[src/rtl/ram_fifo_pkg.sv]
// Shared types and helpers for the RAM-backed FIFO controller.
package ram_fifo_pkg;

    typedef enum logic {
        RD_IDLE = 1'b0,
        RD_WAIT = 1'b1
    } rd_state_t;

    function automatic int depth(input int addr_width);
        return 1 << addr_width;
    endfunction

endpackage

[src/rtl/ram_fifo_ctrl.sv]
// Turns an external single-port synchronous RAM (1-cycle read latency) into a
// FIFO with a registered head word; one RAM access per cycle, reads first.
module ram_fifo_ctrl
    import ram_fifo_pkg::*;
#(
    parameter int DATA_WIDTH = 8,
    parameter int ADDR_WIDTH = 8
) (
    input  logic                  clk,
    input  logic                  rst,
    input  logic                  in_valid,
    output logic                  in_ready,
    input  logic [DATA_WIDTH-1:0] in_data,
    output logic                  out_valid,
    input  logic                  out_ready,
    output logic [DATA_WIDTH-1:0] out_data,
    output logic [ADDR_WIDTH-1:0] ram_addr,
    output logic                  ram_we,
    output logic [DATA_WIDTH-1:0] ram_data,
    input  logic [DATA_WIDTH-1:0] ram_q,
    output logic [ADDR_WIDTH:0]   count,
    output logic                  full,
    output logic                  empty
);

    // Handshake rule on both sides: a word moves on a rising edge exactly when
    // valid && ready are both high in the preceding cycle; valid never waits on ready.

    localparam int                DEPTH   = depth(ADDR_WIDTH);
    localparam logic [ADDR_WIDTH:0] DEPTH_C = (ADDR_WIDTH+1)'(DEPTH);
    localparam logic [ADDR_WIDTH:0] CNT_ONE = (ADDR_WIDTH+1)'(1);
    localparam logic [ADDR_WIDTH-1:0] PTR_ONE = ADDR_WIDTH'(1);

    rd_state_t             state;
    rd_state_t             state_next;
    logic [ADDR_WIDTH-1:0] wr_ptr;
    logic [ADDR_WIDTH-1:0] rd_ptr;
    logic                  fetch;
    logic                  push;

    assign full  = (count == DEPTH_C);
    assign empty = (count == '0) && !out_valid && (state == RD_IDLE);

    always_comb begin
        state_next = state;
        fetch      = 1'b0;
        if (!rst && state == RD_IDLE && count != '0 && (!out_valid || out_ready)) begin
            fetch = 1'b1;
        end
        case (state)
            RD_IDLE: if (fetch) state_next = RD_WAIT;
            RD_WAIT: state_next = RD_IDLE;
            default: state_next = RD_IDLE;
        endcase
    end

    // A fetch steals the RAM port, so a push in the same cycle must wait.
    assign in_ready = !rst && !full && !fetch;
    assign push     = in_valid && in_ready;
    assign ram_addr = fetch ? rd_ptr : wr_ptr;
    assign ram_we   = push;
    assign ram_data = in_data;

    always_ff @(posedge clk) begin
        if (rst) begin
            state     <= RD_IDLE;
            wr_ptr    <= '0;
            rd_ptr    <= '0;
            count     <= '0;
            out_valid <= 1'b0;
            out_data  <= '0;
        end else begin
            state <= state_next;
            if (push) begin
                wr_ptr <= wr_ptr + PTR_ONE;
                count  <= count + CNT_ONE;
            end else if (fetch) begin
                rd_ptr <= rd_ptr + PTR_ONE;
                count  <= count - CNT_ONE;
            end
            // out_valid is always 0 in RD_WAIT, so a load never meets a pop.
            if (state == RD_WAIT) begin
                out_data  <= ram_q;
                out_valid <= 1'b1;
            end else if (out_valid && out_ready) begin
                out_valid <= 1'b0;
            end
        end
    end

endmodule

[config.mk]
export PLATFORM = ihp-sg13g2
export DESIGN_NAME = ram_fifo_ctrl
export DESIGN_NICKNAME = d
export VERILOG_FILES = /design/src/rtl/ram_fifo_pkg.sv /design/src/rtl/ram_fifo_ctrl.sv
export SDC_FILE = /design/constraint.sdc
export NUM_CORES = 1
export LEC_CHECK = 0
export ABC_CLOCK_PERIOD_IN_PS = 1500
export BUFFER_PORTS_ARGS = -buffer_cell sg13g2_buf_2
export CAP_MARGIN = 20
export CORE_MARGIN = 20
export CORE_UTILIZATION = 48
export DETAILED_ROUTE_END_ITERATION = 7
export PLACE_DENSITY = 0.77
export SLEW_MARGIN = 20
export SYNTH_ARGS = -nofsm -noshare
export SYNTH_HDL_FRONTEND = slang
export SYNTH_SLANG_ARGS = --single-unit
[constraint.sdc]
create_clock -name clk -period 1.5 [get_ports clk]
set_clock_uncertainty 0.1 [all_clocks]
set_input_delay 0.3 -clock clk [delete_from_list [all_inputs] [get_ports clk]]
set_output_delay 0.3 -clock clk [all_outputs]
set_load 0.01 [all_outputs]
==> results of run 1 <==
## layer usage
layer | vias up | global-route usage, % | wire, um
Metal5 | - | 0 | 0
Metal4 | 0 | 0.150 | 241
Metal3 | 51 | 9.63 | 2890
Metal2 | 779 | 16.4 | 3940
Metal1 | 999 | - | -
## worst reg2reg max path: cells and delay by family, from the launching register on
kind | cells | stage delay [ps]
AOI/OAI and AO/OA | 2 | 180
DFF | 1 | 190
buffers and inverters | 4 | 410
and+or+nand+nor | 3 | 540
## logic make-up (layout without fill, tap and decap cells)
| family | Yosys count | in the layout | synth area share [%] |
|---|---|---|---|
| AOI/OAI and AO/OA | 38 | 38 | 9.94 |
| xor gates and xnor gates | 12 | 12 | 4.87 |
| buffers and inverters | 30 | 116 | 6.80 |
| DFF | 35 | 35 | 47.9 |
| muxes | 9 | 9 | 4.56 |
| other | 1 | 35 | 0.203 |
| and+or+nand+nor | 100 | 100 | 25.7 |
## power by group through the flow
stage	logic, W	registers (W)	clock network, W
after global routing	0.00145	0.00160	0.000499
after global placement	0.00103	0.00160	0
after floorplan	0.000691	0.00161	0
after CTS	0.00123	0.00158	0.000461
final	0.00133	0.00159	0.000440
after detailed placement	0.00104	0.00160	0
## per-stage QoR
stage | utilization (%) | total power (W) | setup TNS (ps) | area, um^2
4_1_cts | 63.9 | 0.00327 | -921 | 4570
2_1_floorplan | - | 0.00230 | 0 | 3840
3_3_place_gp | 59.6 | 0.00263 | 0 | 4260
6_report | 65.6 | 0.00336 | -1120 | 4690
3_5_place_dp | 59.6 | 0.00264 | 0 | 4260
5_1_grt | 65.6 | 0.00355 | -2530 | 4690
## layout by cell type, fill, tap and decap left out, drive strengths merged, types with 4 or more instances in the layout
| cell | count |
|---|---|
| nor3 | 9 |
| dfrbpq | 35 |
| nand2 | 26 |
| xnor2 | 9 |
| buf | 97 |
| nor4 | 7 |
| tiehi | 35 |
| a21oi | 19 |
| and2 | 6 |
| mux2 | 9 |
| or3 | 5 |
| nand4 | 5 |
| o21ai | 15 |
| inv | 19 |
| nor2 | 24 |
| nand3 | 4 |
## registers in the layout, indices dropped and copies added, names as in the netlist
name,flops
out_valid,1
wr_ptr,8
rd_ptr,8
out_data,8
state,1
count,9
## path summary, 6_finish.rpt
path / startpoint / to / cells past startpoint
min reg2reg: out_data[0]$_SDFFE_PP0P_ / out_data[0]$_SDFFE_PP0P_ / 2
max reg2reg: count[6]$_SDFFE_PP0P_ / wr_ptr[3]$_SDFFE_PP0P_ / 9
max: count[6]$_SDFFE_PP0P_ / ram_we / 6
min: ram_q[0] / out_data[0]$_SDFFE_PP0P_ / 3
## layout make-up
class	instances	area (um^2)	share of cell area, %
clock buffer	9	131	2.79
inverter	14	79.8	1.70
tie	35	254	5.42
timing repair buffer	88	789	16.8
multi-input combinational	159	1680	35.8
clock inverter	5	27.2	0.580
sequential	35	1730	36.8
## timing repair
item,4_1_cts,5_1_grt
setup endpoints to repair,12,28
hold buffers,0,0
pin swaps,8,16
resized for setup,13,18
setup buffers,12,7
gates cloned,0,0
==> results by group, run 1 <==
Global routing
  • Global-route wire length before repair: 11100 um
  • Vias in the first global route: 1846
  • Initial antenna violation count: 0
  • Pin count of the biggest net entering global routing: 9
  • Overflow after GRT: 0
  • GRT Overall Usage: 6.33%

Route
  • Vias: 1829
  • # DRC: 0
  • Vias per cell: 5.30
  • Total wire length: 7070 um
  • Remaining antenna violation count after routing: 0
  • WL/cell: 20.5 um
  • Initial drt markers: 92
  • First-pass DRT Iterations: 4

Finish
  • ANT cells: 0
  • # fillers: 380
  • Net count, final: 362
  • Share of layout cells above drive strength 1: 26.4%
  • P&R area growth vs syn: 31.0%
  • Fin cells: 345

Logic synthesis
  • Syn avg cell area: 15.9 um^2
  • Synth Instances: 225
  • Post-synthesis cell type count: 35
  • Yosys top cell by area: dfrbpq_1
  • Most common cell in the netlist: dfrbpq_1
  • Synth cell count leaders: 35 x dfrbpq_1, 26 x nand2_1, 23 x nor2_1, 19 x a21oi_1, 15 x o21ai_1
  • Share of the yosys chip area belonging to registers: 47.9%
  • Synth Register Bits: 35
  • Mapped Area: 3580 um^2
  • Top post-synthesis cells by area: dfrbpq_1 48%, nand2_1 5.3%, a21oi_1 4.8%
  • Synth Warn #: 1
  • Primary FF master, synth: dfrbpq_1
  • Synth top area share: 47.9%

Timing
  • Tmin final: 1610 ps
  • RSZ-0062 raised after global routing: true
  • Worst Slack Setup Final: -106 ps
  • Slew Viols, Final: 0
  • Final setup violation count: 16
  • Max-fanout violation count: 0
  • Hold Violations, Final: 0
  • Max-slew headroom: 91.7%
  • Worst hold slack: 145 ps
  • Period Utilization, post-route: 107%
  • Worst Tran Pin Value: 208 ps
  • Fmax: 623 MHz

Clock tree
  • Clk slew on worst S/H paths: 40 ps
  • Clock tree buffer depth: 2
  • Clock Tree Root: buf_4
  • Worst-Skew Late Latency: 220 ps
  • CTS Sinks: 35
  • Cts bufs inserted: 9
  • CTS tree: built
  • H-Tree Depth: 3

Setup path
  • Worst setup SP type: flip-flop
  • Worst R2R Setup Slack: -50 ps
  • Crit path kind: flip-flop to output port
  • Crit path cell chain: or4_2 -> buf_2 -> buf_1 -> nor4_2 -> or2_2 -> buf_2
  • Most used cell, CP: buf_2
  • Top Family by Delay on Critical Path: simple AND/OR/NAND/NOR gates
  • Worst Path Max Fanout: 4
  • Crit-path max cell delay: 270 ps
  • Req. time, crit path: 1100 ps
  • Slowest cell on the critical path: or4_2
  • Crit path capture type: output port
  • Arrival @ worst endpoint: 1210 ps
  • CP Buf/Inv Count: 3

Place
  • Dpl cells: 312
  • HPWL after DPL: 5240 um
  • Buffers on Ports: 41
  • Setup WS pre-CTS: 15.6 ps
  • GPL Wtd Cong: 0.491

Power
  • Clock power frac: 13.1%
  • Internal Power: 0.00238 W
  • Cell leakage power: 174 nW
  • Max VDD drop: 5.53 mV
  • Sw Share: 29.1%
  • Psw: 0.000978 W
  • Logic pwr share: 39.7%
  • Sequential power share: 47.2%
  • Pwr dens: 717 nW/um^2

Floorplan
  • Die Width: 126 um
  • Die ar.: 16000 um^2
  • FP Rows: 22
  • I/O pins: 58
  • TAP cells: 0
  • Core area: 7150 um^2
  • Die H: 126 um
  • Initial Util: 50.1%

Outcome
  • Violated checks: setup timing
  • Status: finished with violations

Min path
  • Hold Path Class: input port to flip-flop

Flow run
  • Max Cap Viol: 0
Power figures use the tool's default switching activity.
==> run 2, diff against run 1 <==
--- a/config.mk
+++ b/config.mk
@@ -5,7 +5,7 @@
 export SDC_FILE = /design/constraint.sdc
 export NUM_CORES = 1
 export LEC_CHECK = 0
-export ABC_CLOCK_PERIOD_IN_PS = 1500
+export ABC_CLOCK_PERIOD_IN_PS = 1400
 export BUFFER_PORTS_ARGS = -buffer_cell sg13g2_buf_2
 export CAP_MARGIN = 20
 export CORE_MARGIN = 20
==> constraint.sdc (replaced) <==
create_clock -name clk -period 1.4 [get_ports clk]
set_clock_uncertainty 0.1 [all_clocks]
set_input_delay 0.28 -clock clk [delete_from_list [all_inputs] [get_ports clk]]
set_output_delay 0.28 -clock clk [all_outputs]
set_load 0.01 [all_outputs]
==> run 2 against run 1 <==
Against the previous run:
- the flow still finishes with violations (setup timing)
- critical path depth is the same
- sequential share of layout area fell by 0.17 points
- final cell count rose by 0.87%
- via count increased by 1.4%
- hold slack worse by 17 ps
- sequential cell count did not move
- die area stayed put
- non-clock buffer count grew 3
- final area is 0.35% higher
- sequential power grew 6%
- critical endpoint is now ram_addr[2]
- highest routed layer unchanged
==> results by group, run 2 (synthesis results as in run 1) <==
Floorplan
  • Die H: 126 um
  • FP Rows: 22
  • Die Width: 126 um
  • Core area: 7150 um^2
  • Die ar.: 16000 um^2
  • I/O pins: 58
  • TAP cells: 0
  • Initial Util: 50.1%

Timing
  • Max-fanout violation count: 0
  • Worst Slack Setup Final: -189 ps
  • Worst Tran Pin Value: 295 ps
  • Tmin final: 1590 ps
  • Max-slew headroom: 88.2%
  • Fmax: 629 MHz
  • RSZ-0062 raised after global routing: true
  • Period Utilization, post-route: 114%
  • Slew Viols, Final: 0
  • Final setup violation count: 28
  • Hold Violations, Final: 0

Setup path
  • Crit path cell chain: or4_1 -> nor3_2 -> nor2_2 -> buf_8 -> mux2_1 -> buf_2
  • Arrival @ worst endpoint: 1210 ps
  • Top Family by Delay on Critical Path: simple AND/OR/NAND/NOR gates
  • Req. time, crit path: 1020 ps
  • Slowest cell on the critical path: or4_1
  • CP Buf/Inv Count: 2
  • Crit-path max cell delay: 250 ps
  • Crit path kind: flip-flop to output port
  • Crit path capture type: output port
  • Worst Path Max Fanout: 7
  • Worst setup SP type: flip-flop

Outcome
  • Status: finished with violations
  • Violated checks: setup timing

Power
  • Cell leakage power: 175 nW
  • Sw Share: 28.9%
  • Internal Power: 0.00262 W
  • Max VDD drop: 8.14 mV
  • Pwr dens: 783 nW/um^2
  • Psw: 0.00107 W
  • Clock power frac: 13.0%
  • Sequential power share: 45.8%
  • Logic pwr share: 41.3%

Finish
  • Largest register by flop count: count
  • Leading cell types in the layout, fill and taps excluded: 49 x buf_2, 37 x buf_1, 35 x tiehi, 29 x dfrbpq_1, 25 x nand2_1
  • Fin cells: 348
  • Final Core Density: 65.8%
  • Net count, final: 365
  • ANT cells: 0
  • Most common cell after layout, fill and taps aside: buf_2
  • P&R area growth vs syn: 31.5%
  • Max reg flops: 9
  • Share of layout cells above drive strength 1: 24.4%
  • # fillers: 375
  • Final Cell Area: 4700 um^2

Route
  • Metal3 wire length: 2950 um
  • Remaining antenna violation count after routing: 0
  • WL/cell: 20.4 um
  • # DRC: 0
  • First-pass DRT Iterations: 4
  • Metal4 Wirelength: 199 um
  • Total wire length: 7100 um
  • Vias per cell: 5.33
  • Vias: 1855
  • WL Metal2: 3950 um
  • Initial drt markers: 107

Clock tree
  • CTS Sinks: 35
  • Clk slew on worst S/H paths: 40 ps
  • H-Tree Depth: 3
  • Worst-Skew Late Latency: 220 ps
  • CTS tree: built
  • Clock tree buffer depth: 2
  • Cts bufs inserted: 9
  • Cts-stage hold buffer count: 0
  • Clock Tree Root: buf_4

Place
  • GPL Wtd Cong: 0.483
  • Placed cell area: 4330 um^2
  • Setup WS pre-CTS: -14.2 ps
  • Dpl cells: 319
  • Buffers on Ports: 41
  • HPWL after DPL: 5450 um

Global routing
  • Overflow after GRT: 0
  • Initial antenna violation count: 0
  • GRT Overall Usage: 6.31%
  • Global-route wire length before repair: 11100 um
  • Vias in the first global route: 1816
  • Pin count of the biggest net entering global routing: 9

Min path
  • Hold Path Class: input port to flip-flop

Flow run
  • Max Cap Viol: 0
==> run 2: cell types whose count changed in the layout (fill, tap and decap cells not counted), moves of 3 or more <==
cell     before  now
buf_2        52   49
buf_1        32   37
a21oi_2       3    0
a21oi_1      16   19
==> run 2: metal layers <==
| layer | vias to the layer above | part of all wire (%) | global-route usage, % |
|---|---|---|---|
| Metal3 | 38 | 42 | 9.34 |
| Metal1 | 999 | - | - |
| Metal5 | - | 0 | 0 |
| Metal2 | 818 | 56 | 16.9 |
| Metal4 | 0 | 2.8 | 0.0300 |
==> run 2: stage by stage <==
step / TNS, ps / power [W] / hold WS (ps)
3_3_place_gp: 0 / 0.00288 / 185
2_1_floorplan: -157 / 0.00249 / 189
5_1_grt: -5240 / 0.00389 / 108
4_1_cts: -2540 / 0.00365 / 114
3_5_place_dp: -27.2 / 0.00290 / 191
6_report: -3370 / 0.00369 / 127
==> run 2: power by group through the flow <==
stage	clock, W	combinational [W]	sequential, W
after floorplan	0	0.000758	0.00173
after global placement	0	0.00119	0.00169
after detailed placement	0	0.00120	0.00170
after CTS	0.000497	0.00147	0.00169
after global routing	0.000537	0.00165	0.00170
final	0.000478	0.00152	0.00169
==> run 2: cell type report <==
class / count / area [um^2] / share of cell area (%)
timing repair buffer: 91 / 831 / 17.7
tie: 35 / 254 / 5.40
clock inverter: 5 / 27.2 / 0.578
inverter: 14 / 79.8 / 1.70
sequential: 35 / 1730 / 36.7
multi-input combinational: 159 / 1660 / 35.2
clock buffer: 9 / 131 / 2.78
==> run 2: worst register-to-register path, stage by stage, from the launching register on <==
cell and delay [ps]:
dfrbpq_2 190, or4_1 250, buf_1 100, buf_1 80, nor4_2 130, or2_2 130
buf_1 90, buf_8 80, buf_2 70, nand4_1 110, a21oi_1 80
==> run 2: path summary, 6_finish.rpt <==
| kind | to | from | cells after the start | slack, ps |
|---|---|---|---|---|
| setup reg to reg | wr_ptr[6]$_SDFFE_PP0P_ | count[2]$_SDFFE_PP0P_ | 10 | -140 |
| hold / removal | out_data[2]$_SDFFE_PP0P_ | ram_q[2] | 3 | 130 |
| setup / recovery | ram_addr[2] | count[2]$_SDFFE_PP0P_ | 6 | -190 |
| hold reg to reg | out_data[0]$_SDFFE_PP0P_ | out_data[0]$_SDFFE_PP0P_ | 2 | 200 |
==> run 2: timing repair <==
action,CTS,global route
setup buffers,12,7
pin swaps,15,1
gates resized for setup,15,5
setup endpoints to repair,14,34
